The PDK used here is ASAP7 with modified .lib files: the timing, capacitance and power values were changed, while the .lef, .gds and wire RC files are unchanged. All results below are for the modified .lib, and differ from what the original PDK gives.

File: src/rtl/forwarding_check_logic_ctl.sv
// Operand-forwarding select and load-use stall detector for one source operand.
// Optional macro FWD_STATS_EN adds saturating fwd_cnt/stall_cnt hazard statistics.
module forwarding_check_logic_ctl #(
  parameter int ADDR_W = 4,
  parameter logic [ADDR_W-1:0] NO_FWD = {ADDR_W{1'b1}}
`ifdef FWD_STATS_EN
  ,
  parameter int CNT_W = 16
`endif
) (
  input  logic              clk,
  input  logic              rst_n,
  input  logic [ADDR_W-1:0] in_add,
  input  logic [ADDR_W-1:0] m_add1,
  input  logic [ADDR_W-1:0] m_add2,
  input  logic [ADDR_W-1:0] m_add3,
  input  logic              v1,
  input  logic              v2,
  input  logic              v3,
  input  logic              load,
  output logic [1:0]        mux_sel,
  output logic              stall
`ifdef FWD_STATS_EN
  ,
  output logic [CNT_W-1:0]  fwd_cnt,
  output logic [CNT_W-1:0]  stall_cnt
`endif
);

  logic       addr_ok;
  logic       m1;
  logic       m2;
  logic       m3;
  logic [1:0] sel_raw;

  assign addr_ok = (in_add != NO_FWD);
  assign m1      = v1 & (m_add1 == in_add) & addr_ok;
  assign m2      = v2 & (m_add2 == in_add) & addr_ok;
  assign m3      = v3 & (m_add3 == in_add) & addr_ok;

  // Youngest stage wins; a load-use match still selects EX while the stall holds it off.
  assign sel_raw = m1 ? 2'b01 :
                   m2 ? 2'b10 :
                   m3 ? 2'b11 : 2'b00;

  // Outputs are forced quiet while reset is held, independent of the clock.
  assign mux_sel = {2{rst_n}} & sel_raw;
  assign stall   = rst_n & load & m1;

`ifdef FWD_STATS_EN
  logic [CNT_W-1:0] fwd_cnt_q;
  logic [CNT_W-1:0] fwd_cnt_d;
  logic [CNT_W-1:0] stall_cnt_q;
  logic [CNT_W-1:0] stall_cnt_d;

  function automatic logic [CNT_W-1:0] sat_inc(input logic [CNT_W-1:0] cnt,
                                               input logic             en);
    if (en && (cnt != {CNT_W{1'b1}}))
      return cnt + CNT_W'(1);
    return cnt;
  endfunction

  always_comb begin
    fwd_cnt_d   = sat_inc(fwd_cnt_q, (mux_sel != 2'b00) & ~stall);
    stall_cnt_d = sat_inc(stall_cnt_q, stall);
  end

  always_ff @(posedge clk or negedge rst_n) begin
    if (!rst_n) begin
      fwd_cnt_q   <= '0;
      stall_cnt_q <= '0;
    end else begin
      fwd_cnt_q   <= fwd_cnt_d;
      stall_cnt_q <= stall_cnt_d;
    end
  end

  assign fwd_cnt   = fwd_cnt_q;
  assign stall_cnt = stall_cnt_q;
`else
  logic unused_clk;
  assign unused_clk = clk;
`endif

endmodule

File: config.mk
export PLATFORM = asap7
export DESIGN_NAME = forwarding_check_logic_ctl
export DESIGN_NICKNAME = d
export VERILOG_FILES = /design/src/rtl/forwarding_check_logic_ctl.sv
export SDC_FILE = /design/constraint.sdc
export NUM_CORES = 1
export LEC_CHECK = 0
export BC_NLDM_LIB_FILES = /design/modified/asap7sc7p5t_AO_RVT_FF_nldm_211120.lib /design/modified/asap7sc7p5t_INVBUF_RVT_FF_nldm_220122.lib /design/modified/asap7sc7p5t_OA_RVT_FF_nldm_211120.lib /design/modified/asap7sc7p5t_SIMPLE_RVT_FF_nldm_211120.lib /design/modified/asap7sc7p5t_SEQ_RVT_FF_nldm_220123.lib
export BUFFER_PORTS_ARGS = -buffer_cell BUFx2_ASAP7_75t_R
export CORE_AREA = 0.5 0.5 4.6 4.8
export CORNER = BC
export DETAILED_ROUTE_END_ITERATION = 7
export DIE_AREA = 0 0 5.1 5.3
export PLACE_DENSITY = 0.59
export SLEW_MARGIN = 5
export SYNTH_ARGS = -nofsm -noshare
export SYNTH_HDL_FRONTEND = slang
export SYNTH_SLANG_ARGS = --single-unit
File: constraint.sdc
# times in ps, capacitances in fF
create_clock -name vclk -period 190
set_clock_uncertainty 5 [all_clocks]
set_input_delay 38 -clock vclk [all_inputs]
set_output_delay 38 -clock vclk [all_outputs]
set_load 1 [all_outputs]
File: asap7_excerpts/config.mk
# Excerpt of asap7/config.mk
# A value set with ?= is a default, which the design's own settings replace.
export DONT_USE_CELLS          = *x1p*_ASAP7* *xp*_ASAP7*
export DONT_USE_CELLS          += SDF* ICG*
export IO_PLACER_H             ?= M4
export IO_PLACER_V             ?= M5
export MIN_ROUTING_LAYER       ?= M2
export MIN_CLK_ROUTING_LAYER   ?= M4
export MAX_ROUTING_LAYER       ?= M7
File: asap7_excerpts/tech.lef
# Excerpt of asap7/lef/asap7_tech_1x_201209.lef
LAYER M2
  TYPE ROUTING ;
  DIRECTION HORIZONTAL ;
  WIDTH 0.018 ;
  PITCH 0.045 0.036 ;
END M2
LAYER M3
  TYPE ROUTING ;
  DIRECTION VERTICAL ;
  PITCH 0.036 ;
  WIDTH 0.018 ;
END M3
LAYER M4
  TYPE ROUTING ;
  DIRECTION HORIZONTAL ;
  PITCH 0.048 ;
  WIDTH 0.024 ;
END M4
LAYER M5
  TYPE ROUTING ;
  DIRECTION VERTICAL ;
  PITCH 0.048 ;
  WIDTH 0.024 ;
END M5
LAYER M6
  TYPE ROUTING ;
  DIRECTION HORIZONTAL ;
  PITCH 0.064 ;
  WIDTH 0.032 ;
END M6
LAYER M7
  TYPE ROUTING ;
  DIRECTION VERTICAL ;
  PITCH 0.064 ;
  WIDTH 0.032 ;
  TYPE ROUTING ;
  DIRECTION VERTICAL ;
END M7
# Excerpt of asap7/lef/asap7sc7p5t_28_R_1x_220121a.lef
SITE asap7sc7p5t
  CLASS CORE ;
  SIZE 0.054 BY 0.270 ;
END asap7sc7p5t
File: asap7_excerpts/setRC.tcl
# Excerpt of asap7/setRC.tcl
# Resistance in kohm and capacitance in fF, per um of wire. Final timing uses extracted values instead.
set_layer_rc -layer M2 -resistance 4.62311E-02 -capacitance 1.84542E-01
set_layer_rc -layer M3 -resistance 3.63251E-02 -capacitance 1.53955E-01
set_layer_rc -layer M4 -resistance 2.03083E-02 -capacitance 1.89434E-01
set_layer_rc -layer M5 -resistance 1.93005E-02 -capacitance 1.71593E-01
set_layer_rc -layer M6 -resistance 1.18619E-02 -capacitance 1.76146E-01
set_layer_rc -layer M7 -resistance 1.25311E-02 -capacitance 1.47030E-01
set_wire_rc -signal -resistance 3.23151E-02 -capacitance 1.73323E-01
set_wire_rc -clock -resistance 5.13971E-02 -capacitance 1.44549E-01
File: asap7_excerpts/modified/cells.lib
/* Modified .lib (not the original ASAP7 values) */
/* An excerpt, not the whole library; the values are the modified ones that the flow read. It holds,
   for a selection of cell families, the type with the most total area after synthesis of run 1. It
   also covers part of the worst setup path after layout of run 1. Some of that path's arcs have
   their delay table, with only the index points near the path's slews and loads. Of an arc's
   conditions, only those that set its delay on the path are kept. Further tables are examples, with
   their first few index points only. All files have the units and conditions of the first. Other
   cells, attributes and tables are omitted. */
/* /design/modified/asap7sc7p5t_AO_RVT_FF_nldm_211120.lib (modified) */
library (asap7sc7p5t_AO_RVT_FF_nldm_211120) {
  delay_model : table_lookup;
  capacitive_load_unit (1,ff);
  leakage_power_unit : "1pW";
  time_unit : "1ps";
  voltage_unit : "1V";
  input_threshold_pct_fall : 50;
  input_threshold_pct_rise : 50;
  nom_voltage : 0.77;
  output_threshold_pct_fall : 50;
  output_threshold_pct_rise : 50;
  slew_lower_threshold_pct_fall : 10;
  slew_lower_threshold_pct_rise : 10;
  slew_upper_threshold_pct_fall : 90;
  slew_upper_threshold_pct_rise : 90;
  lu_table_template (delay_template_7x7_x1) {
    variable_1 : input_net_transition;
    variable_2 : total_output_net_capacitance;
  }
  cell (AO32x1_ASAP7_75t_R) {
    area : 0.11664;
    pin (Y) {
      direction : output;
      function : "(A1 * A2 * A3) + (B1 * B2)";
      timing () {
        related_pin : "A1";
        timing_sense : positive_unate;
        timing_type : combinational;
        when : "(A2 * A3 * B1 * !B2)";
        cell_fall (delay_template_7x7_x1) {
          index_1 ("10, 20");
          index_2 ("0.72, 1.44");
          values ( \
            "17.7067, 19.8178", \
            "19.6016, 21.7218" \
          );
        }
      }
    }
    pin (A1) {
      direction : input;
      capacitance : 0.539255;
    }
    pin (A2) {
      direction : input;
      capacitance : 0.455645;
    }
    pin (A3) {
      direction : input;
      capacitance : 0.501925;
    }
    pin (B1) {
      direction : input;
      capacitance : 0.471332;
    }
    pin (B2) {
      direction : input;
      capacitance : 0.429796;
    }
  }
  cell (AOI211x1_ASAP7_75t_R) {
    area : 0.17496;
    leakage_power () {
      value : 49.9015;
    }
    pin (Y) {
      direction : output;
      function : "(!A1 * !B * !C) + (!A2 * !B * !C)";
    }
    pin (A1) {
      direction : input;
      capacitance : 0.888297;
    }
    pin (A2) {
      direction : input;
      capacitance : 0.96709;
    }
    pin (B) {
      direction : input;
      capacitance : 0.945821;
    }
    pin (C) {
      direction : input;
      capacitance : 1.02789;
    }
  }
}
/* /design/modified/asap7sc7p5t_INVBUF_RVT_FF_nldm_220122.lib (modified) */
library (asap7sc7p5t_INVBUF_RVT_FF_nldm_211120) {
  lu_table_template (delay_template_7x7_x1) {
    variable_1 : input_net_transition;
    variable_2 : total_output_net_capacitance;
  }
  cell (BUFx2_ASAP7_75t_R) {
    area : 0.0729;
    pin (Y) {
      direction : output;
      function : "A";
      timing () {
        related_pin : "A";
        timing_sense : positive_unate;
        timing_type : combinational;
        cell_fall (delay_template_7x7_x1) {
          index_1 ("5, 10, 20");
          index_2 ("1.44, 2.88, 5.76, 11.52");
          values ( \
            "13.2611, 15.4494, 19.2268, 26.0994", \
            "14.8827, 17.0726, 20.821, 27.6915", \
            "17.977, 20.1756, 23.9266, 30.7553" \
          );
        }
      }
    }
    pin (A) {
      direction : input;
      capacitance : 0.473174;
    }
  }
  cell (INVx1_ASAP7_75t_R) {
    area : 0.04374;
    leakage_power () {
      value : 34.8993;
    }
    pin (Y) {
      direction : output;
      function : "!A";
      timing () {
        related_pin : "A";
        timing_sense : negative_unate;
        timing_type : combinational;
        cell_rise (delay_template_7x7_x1) {
          index_1 ("5, 10, 20");
          index_2 ("0.72, 1.44, 2.88");
          values ( \
            "4.01549, 5.54232, 8.53211", \
            "5.15819, 6.84248, 9.8188", \
            "6.77535, 9.01259, 12.538" \
          );
        }
      }
    }
    pin (A) {
      direction : input;
      capacitance : 0.642693;
    }
  }
}
/* /design/modified/asap7sc7p5t_SIMPLE_RVT_FF_nldm_211120.lib (modified) */
library (asap7sc7p5t_SIMPLE_RVT_FF_nldm_250407) {
  lu_table_template (delay_template_7x7) {
    variable_1 : input_net_transition;
    variable_2 : total_output_net_capacitance;
  }
  power_lut_template (power_template_7x7) {
    variable_1 : input_transition_time;
    variable_2 : total_output_net_capacitance;
  }
  cell (AND3x1_ASAP7_75t_R) {
    area : 0.08748;
    cell_leakage_power : 78.0236;
    leakage_power () {
      value : 78.0236;
    }
    pin (Y) {
      direction : output;
      function : "(A * B * C)";
      timing () {
        related_pin : "A";
        timing_sense : positive_unate;
        timing_type : combinational;
        cell_rise (delay_template_7x7) {
          index_1 ("5, 10, 20");
          index_2 ("0.72, 1.44");
          values ( \
            "12.0258, 13.9803", \
            "12.9845, 14.9281", \
            "14.8849, 16.8388" \
          );
        }
      }
      internal_power () {
        related_pin : "C";
        rise_power (power_template_7x7) {
          index_1 ("5, 10");
          index_2 ("0.72, 1.44");
          values ( \
            "0.20279, 0.208297", \
            "0.19681, 0.202258" \
          );
        }
      }
    }
    pin (A) {
      direction : input;
      capacitance : 0.620656;
    }
    pin (B) {
      direction : input;
      capacitance : 0.581825;
    }
    pin (C) {
      direction : input;
      capacitance : 0.613146;
    }
  }
  cell (NAND2x1_ASAP7_75t_R) {
    area : 0.08748;
    cell_leakage_power : 94.1994;
    leakage_power () {
      value : 94.1994;
    }
    pin (Y) {
      direction : output;
      function : "(!A) + (!B)";
      timing () {
        related_pin : "A";
        timing_sense : negative_unate;
        timing_type : combinational;
        cell_rise (delay_template_7x7) {
          index_1 ("5, 10, 20");
          index_2 ("0.72, 1.44, 2.88");
          values ( \
            "8.60798, 10.8305, 15.1507", \
            "10.4273, 12.6631, 17.0127", \
            "13.6467, 16.3069, 20.828" \
          );
        }
      }
    }
    pin (A) {
      direction : input;
      capacitance : 1.18688;
    }
    pin (B) {
      direction : input;
      capacitance : 1.1886;
    }
  }
  cell (NOR2x1_ASAP7_75t_R) {
    area : 0.08748;
    cell_leakage_power : 44.4967;
    leakage_power () {
      value : 44.4967;
    }
    pin (Y) {
      direction : output;
      function : "(!A * !B)";
      timing () {
        related_pin : "A";
        timing_sense : negative_unate;
        timing_type : combinational;
        cell_rise (delay_template_7x7) {
          index_1 ("5, 10");
          index_2 ("0.72, 1.44, 2.88");
          values ( \
            "5.97205, 7.63477, 10.8868", \
            "7.04476, 8.76055, 12.0289" \
          );
        }
      }
    }
    pin (A) {
      direction : input;
      capacitance : 1.1657;
    }
    pin (B) {
      direction : input;
      capacitance : 1.18148;
    }
  }
  cell (OR3x1_ASAP7_75t_R) {
    area : 0.08748;
    pin (Y) {
      direction : output;
      function : "(A) + (B) + (C)";
      timing () {
        related_pin : "C";
        timing_sense : positive_unate;
        timing_type : combinational;
        cell_fall (delay_template_7x7) {
          index_1 ("5, 10");
          index_2 ("1.44, 2.88");
          values ( \
            "19.1911, 22.8541", \
            "19.9508, 23.6128" \
          );
        }
      }
    }
    pin (A) {
      direction : input;
      capacitance : 0.529493;
    }
    pin (B) {
      direction : input;
      capacitance : 0.496681;
    }
    pin (C) {
      direction : input;
      capacitance : 0.523477;
    }
  }
  cell (OR4x1_ASAP7_75t_R) {
    area : 0.10206;
    cell_leakage_power : 78.5336;
    leakage_power () {
      value : 78.5336;
    }
    pin (Y) {
      direction : output;
      function : "(A) + (B) + (C) + (D)";
      timing () {
        related_pin : "D";
        timing_sense : positive_unate;
        timing_type : combinational;
        cell_fall (delay_template_7x7) {
          index_1 ("5, 10");
          index_2 ("0.72, 1.44");
          values ( \
            "21.9106, 24.3854", \
            "22.5943, 25.0673" \
          );
        }
      }
      internal_power () {
        related_pin : "D";
        rise_power (power_template_7x7) {
          index_1 ("5, 10, 20");
          index_2 ("0.72, 1.44");
          values ( \
            "0.309165, 0.319231", \
            "0.306487, 0.31672", \
            "0.303067, 0.310232" \
          );
        }
      }
    }
    pin (A) {
      direction : input;
      capacitance : 0.532113;
    }
    pin (B) {
      direction : input;
      capacitance : 0.497052;
    }
    pin (C) {
      direction : input;
      capacitance : 0.495991;
    }
    pin (D) {
      direction : input;
      capacitance : 0.510659;
    }
  }
  cell (XOR2x2_ASAP7_75t_R) {
    area : 0.16038;
    cell_leakage_power : 182.955;
    leakage_power () {
      value : 182.955;
    }
    pin (Y) {
      direction : output;
      function : "(A * !B) + (!A * B)";
      timing () {
        related_pin : "A";
        timing_sense : positive_unate;
        timing_type : combinational;
        when : "!B";
        cell_fall (delay_template_7x7) {
          index_1 ("10, 20");
          index_2 ("1.44, 2.88, 5.76");
          values ( \
            "15.2135, 17.145, 20.3214", \
            "17.603, 19.5244, 22.6986" \
          );
        }
      }
      internal_power () {
        related_pin : "B";
        rise_power (power_template_7x7) {
          index_1 ("5, 10");
          index_2 ("1.44, 2.88");
          values ( \
            "1.12892, 1.14071", \
            "1.11823, 1.13241" \
          );
        }
      }
    }
    pin (A) {
      direction : input;
      capacitance : 0.926118;
    }
    pin (B) {
      direction : input;
      capacitance : 1.00602;
    }
  }
}
The following results are with the modified .lib, not the original.
Word-level counts from Yosys, hierarchy flattened
Cells that the tools add are included.

word-level totals
  output and inout port bits = 3
  flip-flop bits (word level) = 0

operators by class
  equality and inequality tests = 4
  bitwise operators = 9
  multiplexer cells = 3

operators with widths
  operator                              number
  == test 4 bit                         3
  bitwise AND 1 bit                     8
  two-way mux 2 bit                     3
  != test 4 bit, second input constant  1
  bitwise AND 2 bit                     1

Longest topological paths before layout
Gate-level depths: netlist of run 1.

  depth after elaboration = 7
  mapped depth = 4

Worst setup path before layout of run 1
Ideal clock, no wire load.

  kind = input port to output port
  start = input m_add2[0]
  end = output mux_sel[0]
  required time = 147.0 ps
  path buffers = 0
  slack = 36.9 ps
  stages = 4
  arrival = 110.1 ps
  cells stage by stage = XOR2x2 > OR4x1 > OR3x1 > AO32x1

on the way
  word-level cells in the longest chain between the ends = 6

RTL lines
  what                            line  RTL
  from (decl)                     15    input logic [ADDR_W-1:0] m_add2,
  == test 4 bit                   38    assign m2 = v2 & (m_add2 == in_add) & addr_ok;
  bitwise AND 1 bit (2 in a row)  38
  two-way mux 2 bit               43    m2 ? 2'b10 :
  two-way mux 2 bit               42    assign sel_raw = m1 ? 2'b01 :
  bitwise AND 2 bit               47    assign mux_sel = {2{rst_n}} & sel_raw;
  to (decl)                       21    output logic [1:0] mux_sel,

Every way passes these cells.

Final worst setup path of run 1
  start = input in_add[0]
  end = output mux_sel[0]

on the way
  word-level cells in the longest chain between the ends = 7
  elaborated cells between the ends (all ways) = 14
  those cells by class = eq/ne (4); mux (3); bitwise (7)

RTL lines
  what                            line  RTL
  from (decl)                     13    input logic [ADDR_W-1:0] in_add,
  == test 4 bit                   39    assign m3 = v3 & (m_add3 == in_add) & addr_ok;
  bitwise AND 1 bit (2 in a row)  39
  two-way mux 2 bit               44    m3 ? 2'b11 : 2'b00;
  two-way mux 2 bit               43
  two-way mux 2 bit (*)           42
  bitwise AND 2 bit (*)           47

Every way passes the cells marked *; elsewhere a longest branch is shown, timed or not.

Cells and area after synthesis of run 1, for the excerpt's cell types
cells by type
  cell             number  total area (µm²)
  XOR2x2           8       1.283
  OR4x1            2       0.204
  AND3x1           2       0.175
  AOI211x1         1       0.175
  INVx1            3       0.131
  AO32x1           1       0.117
  NAND2x1          1       0.087
  NOR2x1           1       0.087
  OR3x1            1       0.087
  other types (4)  7       0.962
  all cells        27      3.310

Cell delays on the worst setup path of the routed design of run 1
With extracted wires. A load is pins plus wire; the timer also models wire resistance, so a delay can differ from the table's value at that load.

start of the path
  kind = input port to output port
  arrival at the input port = 38.0 ps

arc by arc
  cell    timing arc  edges       input wire delay (ps)  slew at the input (ps)  load (fF)  arc delay (ps)
  BUFx2   A->Y        fall->fall  0.0                    0.1                     3.90       15.0
  XOR2x2  A->Y        fall->fall  0.2                    13.3                    0.56       14.8
  OR4x1   D->Y        fall->fall  0.0                    4.7                     0.60       21.4
  OR3x1   C->Y        fall->fall  0.0                    7.8                     1.58       19.9
  AO32x1  A1->Y       fall->fall  0.1                    11.1                    0.68       17.8
  BUFx2   A->Y        fall->fall  0.1                    7.4                     1.09       13.5

at the end point
  arrival = 141.1 ps
  required time = 147.0 ps
  slack = 5.9 ps

The following results are with the modified .lib, not the original.
==> results of run 1 <==
## cell type report
class / count / area share (%)
Multi-Input combinational cell: 24 / 53.6
Timing Repair Buffer: 24 / 29.5
Tap cell: 30 / 14.7
Inverter: 3 / 2.21
## how the worst max path moves through the flow
stage,startpoint,slack [ps],to
floorplan,m_add2[0],37,mux_sel[0]
global placement,in_add[0],6,mux_sel[0]
detailed placement,in_add[0],6,mux_sel[0]
CTS,in_add[0],5,mux_sel[0]
global route,in_add[0],3,mux_sel[0]
finish,in_add[0],6,mux_sel[0]
## layer usage
| layer | global-route usage, % | up-vias | wire [um] |
|---|---|---|---|
| M2 | 7.06 | 146 | 23 |
| M7 | 0 | - | 0 |
| M6 | 0 | 0 | 0 |
| M3 | 7.47 | 24 | 28 |
| M5 | 0.998 | 0 | 5 |
| M4 | 1.06 | 13 | 11 |
| M1 | - | 143 | - |
## layout by cell type (no fill, tap or decap)
cell	synthesis	final
BUFx2	0	24
XOR2x2	8	8
XNOR2x2	4	4
INVx1	3	3
OR4x1	2	2
AND3x1	2	2
AND4x2	1	1
OR3x1	1	1
NOR2x1	1	1
AND5x1	1	1
AO32x1	1	1
NAND2x1	1	1
OR2x2	1	1
AOI211x1	1	1
## synth_stat cells
cell type / count
NAND2x1: 1
OR2x2: 1
AO32x1: 1
INVx1: 3
OR4x1: 2
OR3x1: 1
AOI211x1: 1
XNOR2x2: 4
XOR2x2: 8
AND4x2: 1
AND3x1: 2
NOR2x1: 1
AND5x1: 1
## report_power, final
group / total, uW / internal [uW] / switching [uW]
Clock: 0 / 0 / 0
Sequential: 0 / 0 / 0
Combinational: 29.4 / 19.0 / 10.3
## critical path: stages
cell,delay (ps)
BUFx2,15
XOR2x2,15
OR4x1,21
OR3x1,20
AO32x1,18
BUFx2,13
## through the flow
stage          utilization [%]  cell area [um^2]  worst slack (ps)  hold slack, ps  instances
3_3_place_gp              36.2              5.93              5.64             101         81
2_1_floorplan                -              3.31              36.9            78.1         27
3_5_place_dp              36.2              5.93              5.64             101         81
5_1_grt                   36.2              5.93              3.02             102         81
6_report                  36.2              5.93              5.91             101         81
4_1_cts                   36.2              5.93              5.37             101         81
## kinds of logic after synthesis
family / Yosys count
AND/OR/NAND/NOR: 10
buffers and inverters: 3
AO/OA/AOI/OAI: 2
XOR/XNOR: 12
==> impl_metrics.csv, run 1 <==
group,metric,value,unit
status,status,"finished clean",
sta,setup_viol,0,
synthesis,mappedNetlistArea,3.31,um^2
sta,tightestPinTransition,16.3,ps
synthesis,post_synth_and_or_nand_nor_area_fraction,29.1,%
synthesis,synthXorXnorAreaFrac,58.1,%
synthesis,yosys_warnings,1,
worst_setup_path,cp-end-kind,"primary output",
global_routing,first_global_vias,386,
synthesis,ys_types,13,
synthesis,yosys.area.top_type_share,38.8,%
clocking,cts_setup_buffers,0,
worst_setup_path,crit_type,"in -> out",
drt,vias_per_cell,4.02,
drt,drt_pass1_iterations,1,
sta,hold_violations,0,
drt,postRouteAntennaNets,0,
die,ios,25,
global_routing,grt.overflow.total,0,
final_layout,clkbuf_count,0,
sta,clock.fmax,5430,MHz
placed_design,gp_congestion,0.472,
global_routing,grt_usage,3.45,%
sta,relSlewSlack,94.9,%
synthesis,synthCells,27,
sta,rsz0062_at_grt,"no",
placed_design,hpwl,67.8,um
final_layout,nets,75,
global_routing,grt_max_degree,5,
die,rows,15,
die,die_area,27.0,um^2
sta,final_max_slew_viol_count,0,
final_layout,seq_cells,0,
synthesis,synth_compound_area_share,8.81,%
power,vdd_drop_max,0.000647,V
worst_hold_path,hold_path_depth,3,
synthesis,seq_area_frac_synth,0,%
worst_hold_path,hold-path-endpoint,"stall",
sta,min_period,184,ps
drt,vias,326,
synthesis,synth_comb_area_leader,"XOR/XNOR gates",
sta,post-route-period-util,96.9,%
drt,drt-total-wl,69,um
die,die_h,5.30,um
synthesis,synthAdderAreaFrac,0,%
synthesis,avgSynthCellArea,0.123,um^2
synthesis,synthTopCellsByArea,"XOR2x2 (39%), XNOR2x2 (19%), OR4x1 (6.2%)",
worst_setup_path,critPathArrivalTime,141,ps
final_layout,multi_input_comb_area,3.18,um^2
drt,drc,0,
worst_hold_path,hp-class,"in -> out",
drt,drt-initial-drc-count,0,
power,finalPower,29.4,uW
job,cap_violations,0,
final_layout,drive_above_1_share,74.5,%
final_layout,antenna_cells,0,
final_layout,area_delta_synth_final,79.3,%
die,initial_core_util,20.2,%
placed_design,port-buffer-count,24,
die,coreArea,16.4,um^2
worst_setup_path,critPathLaunchType,"input port",
synthesis,synth_nets,49,
clocking,cts.repair.resized,0,
global_routing,grt_pass1_wl,122,um
worst_hold_path,min_from,"load",
die,dieWidth,5.10,um
power,p_leak,0.00459,uW
synthesis,synth_top_cell_by_area,"XOR2x2",
worst_setup_path,required,147,ps
clocking,cts_hold_buf,0,
drt,wl_per_cell,0.852,um
power,powerDensity,4950,nW/um^2
final_layout,ff_latch_area,0,um^2
worst_setup_path,path_max_fanout,4,
sta,finalSetupTns,0,ps
final_layout,fillers,103,
Note: power is estimated with default switching activity, not from simulation.
==> run 2: changes to the inputs <==
Settings changed: CORE_AREA 0.5 0.5 4.6 4.8 to 2 2 6.1 6.3, DIE_AREA 0 0 5.1 5.3 to 0 0 8.1 8.3, SLEW_MARGIN 5 to 20.
The following results are with the modified .lib, not the original.
==> run 2 against run 1 <==
Sequential share of layout area stayed put. Worst hold slack better by 0.13 ps. Die area is 150% higher. First-iteration DRC count is 9 higher. Non-clock buffer count stayed put. Global-route usage is 1.5 points lower. Clock-buffer cell count stayed put.
==> impl_metrics.csv, run 2 (same netlist as run 1, synthesis figures left out) <==
group,metric,value,unit
drt,m2_length,48,um
final_layout,clkbuf_count,0,
final_layout,final_common_cell,"BUFx2",
worst_setup_path,required,147,ps
final_layout,antenna_cells,0,
placed_design,port-buffer-count,24,
final_layout,ff_latch_area,0,um^2
sta,finalSetupTns,0,ps
worst_setup_path,critPathLaunchType,"input port",
sta,tightestPinTransition,16.3,ps
die,die_h,8.30,um
sta,post-route-period-util,97.1,%
global_routing,first_global_vias,330,
sta,hold_violations,0,
drt,dr_wl_m3,32,um
final_layout,seq_cells,0,
power,internal_power,19.0,uW
global_routing,grt_usage,1.97,%
global_routing,grt.overflow.total,0,
worst_setup_path,crit_type,"in -> out",
sta,min_period,184,ps
drt,drc,0,
placed_design,hpwl,106,um
die,dieWidth,8.10,um
clocking,cts_setup_buffers,0,
drt,postRouteAntennaNets,0,
drt,vias_per_cell,4.07,
drt,wl_per_cell,1.35,um
drt,drt-total-wl,109,um
worst_setup_path,path_max_fanout,4,
global_routing,grt_pass1_wl,176,um
final_layout,area_delta_synth_final,79.3,%
worst_setup_path,critPathArrivalTime,141,ps
power,powerDensity,4980,nW/um^2
worst_setup_path,cp-end-kind,"primary output",
job,cap_violations,0,
sta,final_max_slew_viol_count,0,
die,ios,25,
power,p_leak,0.00459,uW
drt,vias,330,
drt,drt_pass1_iterations,4,
global_routing,grt_max_degree,5,
clocking,cts_hold_buf,0,
sta,setup_viol,0,
final_layout,drive_above_1_share,74.5,%
drt,wl_m4,24,um
status,status,"finished clean",
die,initial_core_util,20.5,%
drt,drt-initial-drc-count,9,
final_layout,mostFrequentLayoutCells,"BUFx2 (24), XOR2x2 (8), XNOR2x2 (4), INVx1 (3)",
power,p_switching,10.5,uW
clocking,cts.repair.resized,0,
sta,clock.fmax,5420,MHz
worst_hold_path,hp-class,"in -> out",
power,power_frac_clock,0,%
power,pwr-share-seq,0,%
die,die_area,67.2,um^2
final_layout,final_util,36.7,%
power,vdd_drop_max,0.000678,V
power,finalPower,29.5,uW
die,coreArea,16.2,um^2
sta,relSlewSlack,94.9,%
power,switching_share,35.5,%
final_layout,fillers,105,
power,p_comb_share,100.0,%
sta,rsz0062_at_grt,"no",
die,rows,15,
worst_setup_path,crit_start,"in_add[3]",
worst_setup_path,crit_path_end,"mux_sel[0]",
final_layout,nets,75,
placed_design,gp_congestion,0.469,
run 2: final cells by class:
| type | instances | area [um^2] | share of cell area (%) |
|---|---|---|---|
| multi-input combinational | 24 | 3.18 | 53.6 |
| timing repair buffer | 24 | 1.75 | 29.5 |
| tap | 30 | 0.875 | 14.7 |
| inverter | 3 | 0.131 | 2.21 |
run 2: through the flow:
step	instances	setup slack [ps]	area, um^2	hold WS [ps]
after floorplan	27	36.9	3.31	78.1
after global placement	81	5.14	5.93	101
after detailed placement	81	5.43	5.93	101
after CTS	81	5.43	5.93	101
after global routing	81	2.60	5.93	102
final	81	5.56	5.93	101
run 2: worst max-delay path, cell delays in order:
cell    delay [ps]
BUFx2           15
XOR2x2          15
OR4x1           21
OR3x1           20
AO32x1          17
BUFx2           14
run 2: per-layer routing:
| layer | vias up | track usage, % | share of wire (%) |
|---|---|---|---|
| M4 | 5 | 1.68 | 22 |
| M2 | 148 | 5.05 | 44 |
| M1 | 143 | - | - |
| M3 | 34 | 2.74 | 29 |
| M6 | 0 | 0 | 0 |
| M5 | 0 | 0.249 | 3.7 |
| M7 | - | 0 | 0 |
run 2: power by group through the flow:
stage | Sequential [uW] | Clock [uW] | Combinational, uW
floorplan | 0 | 0 | 17.9
global placement | 0 | 0 | 29.6
detailed placement | 0 | 0 | 29.8
CTS | 0 | 0 | 29.9
global route | 0 | 0 | 31.0
finish | 0 | 0 | 29.5
run 2: worst min path at each step:
stage	from	end	slack, ps	cells past startpoint
floorplan	rst_n	stall	78	1
global route	load	stall	102	3
CTS	load	stall	101	3
global placement	load	stall	101	3
finish	load	stall	101	3
detailed placement	load	stall	101	3
==> run 3: changes to the inputs <==
Settings changed: ABC_AREA set to 1, CAP_MARGIN set to 20, CELL_PAD_IN_SITES_DETAIL_PLACEMENT set to 1, CELL_PAD_IN_SITES_GLOBAL_PLACEMENT set to 1, PLACE_DENSITY 0.59 to 0.84.
The following results are with the modified .lib, not the original.
==> run 3 against run 2 <==
Worst hold slack better by 0.97 ps. Non-clock buffer count stayed put. Synthesized area is 31% higher. First-iteration DRC count is 56% lower. Synthesized cell count is 37% higher. Clock-buffer cell count stayed put. Utilization is 6.3 points higher. Critical path depth is 2 higher. Sequential share of layout area stayed put. Critical path type unchanged. Largest cell class unchanged.
==> impl_metrics.csv, run 3 <==
group,metric,value,unit
status,status,"finished clean",
worst_setup_path,critPathMaxStageDelay,15,ps
sta,finalSetupTns,0,ps
die,coreArea,16.2,um^2
worst_setup_path,cp_cell_sequence,"BUFx2, XOR2x1, NOR2x1, NAND2x2, NOR2x1, NOR2x1, NOR2x2, BUFx2",
sta,rsz0062_at_grt,"no",
power,powerDensity,5380,nW/um^2
synthesis,synthTopCellsByArea,"XOR2x2 (30%), NOR2x1 (12%), AOI21x1 (8.1%)",
sta,setup_viol,0,
synthesis,ys_top_cells_by_count,"XOR2x2 (8), NOR2x1 (6), INVx1 (4)",
final_layout,mostFrequentLayoutCells,"BUFx2 (24), XOR2x2 (8), NOR2x1 (6), INVx1 (4)",
worst_setup_path,critPathLaunchType,"input port",
drt,vias_per_cell,4.03,
power,internal_power,19.0,uW
worst_hold_path,hp-class,"in -> out",
global_routing,grt_max_degree,6,
power,p_switching,18.5,uW
synthesis,synth_most_common_cell,"XOR2x2",
sta,tightestPinTransition,28.5,ps
final_layout,antenna_cells,0,
drt,vias,367,
final_layout,drive_above_1_share,62.3,%
drt,dr_wl_m3,40,um
placed_design,gp_congestion,0.465,
synthesis,ys_types,16,
global_routing,grt_usage,2.03,%
global_routing,first_global_vias,423,
worst_setup_path,cp_top_family,"simple AND/OR/NAND/NOR gates",
worst_setup_path,cp_common_cell,"NOR2x1",
worst_setup_path,cp-end-kind,"primary output",
power,p_leak,0.00495,uW
worst_setup_path,worst-path-buf-inv,2,
synthesis,yosys.area.top_type_share,29.6,%
synthesis,synth_nets,59,
worst_setup_path,path_max_fanout,4,
die,ios,25,
global_routing,grt.overflow.total,0,
sta,hold_violations,0,
synthesis,synth_top_cell_by_area,"XOR2x2",
sta,clock.fmax,5770,MHz
placed_design,port-buffer-count,24,
synthesis,synthCells,37,
sta,relSlewSlack,91.1,%
power,power_frac_clock,0,%
worst_setup_path,crit_type,"in -> out",
worst_setup_path,required,147,ps
synthesis,avgSynthCellArea,0.117,um^2
final_layout,seq_cells,0,
clocking,cts_setup_buffers,0,
power,pwr-share-seq,0,%
power,vdd_drop_max,0.000787,V
drt,m2_length,37,um
power,p_comb_share,100.0,%
synthesis,seq_area_frac_synth,0,%
worst_setup_path,crit_slowest_cell,"BUFx2",
drt,drt-total-wl,111,um
die,die_h,8.30,um
drt,drc,0,
drt,wl_per_cell,1.22,um
die,rows,15,
sta,final_max_slew_viol_count,0,
die,die_area,67.2,um^2
final_layout,nets,85,
global_routing,grt_pass1_wl,184,um
die,initial_core_util,26.8,%
sta,post-route-period-util,91.3,%
final_layout,clkbuf_count,0,
sta,min_period,173,ps
clocking,cts.repair.resized,0,
placed_design,hpwl,113,um
final_layout,final_common_cell,"BUFx2",
drt,wl_m4,19,um
power,finalPower,37.4,uW
worst_setup_path,critPathArrivalTime,130,ps
synthesis,mappedNetlistArea,4.33,um^2
clocking,cts_hold_buf,0,
drt,drt-initial-drc-count,4,
synthesis,yosys_warnings,1,
job,cap_violations,0,
final_layout,area_delta_synth_final,60.6,%
power,switching_share,49.3,%
final_layout,ff_latch_area,0,um^2
die,dieWidth,8.10,um
drt,drt_pass1_iterations,2,
drt,postRouteAntennaNets,0,
-- run 3: cell types whose count changed in the layout (fill, tap and decap cells not counted), sizes merged, moves of 2 or more --
cell / delta
NOR2: +6
AND2: +3
AOI21: +3
XNOR2: -3
OAI21: +2
OR4: -2
XOR2: +2
-- run 3: layout make-up --
class	count	area, um^2
fillers	131	9.23
inverters	4	0.175
multi-input cells	33	4.16
well taps	30	0.875
repair buffers	24	1.75
-- run 3: per-stage QoR --
step                      instances  setup WS (ps)  utilization, %  hold slack [ps]  instance area (um^2)
after floorplan                  37           49.8               -             78.5                  4.33
after global placement           91           16.7            43.0              102                  6.95
after detailed placement         91           15.9            43.0              103                  6.95
after CTS                        91           15.9            43.0              103                  6.95
after global routing             91           12.6            43.0              103                  6.95
final                            91           16.6            43.0              102                  6.95
-- run 3: kinds of logic after synthesis --
kind of cell | Yosys count | share of synthesized area (%)
AO/OA/AOI/OAI | 7 | 19.5
XOR/XNOR | 11 | 41.4
AND/OR/NAND/NOR | 15 | 35.0
buffers and inverters | 4 | 4.04
-- run 3: worst paths after layout --
kind	depth (start not counted)	start	to	slack [ps]
worst max-delay path	8	in_add[3]	mux_sel[1]	17
worst min-delay path	3	load	stall	102
-- run 3: worst min-delay path, stage by stage --
cell and delay, ps:
BUFx2 10, AND4x1 8, BUFx2 13
-- run 3: routing by layer --
layer | vias up | share of wire, % | global-route usage, %
M7 | - | 0 | 0
M6 | 0 | 0 | 0
M5 | 0 | 12 | 0.996
M4 | 9 | 17 | 1.68
M3 | 24 | 36 | 3.67
M2 | 170 | 33 | 3.72
M1 | 164 | - | -
-- run 3: power groups by stage --
stage	sequential [uW]	combinational, uW	clock (uW)
3_5_place_dp	0	37.9	0
2_1_floorplan	0	25.4	0
6_report	0	37.4	0
4_1_cts	0	37.9	0
5_1_grt	0	39.2	0
3_3_place_gp	0	37.4	0
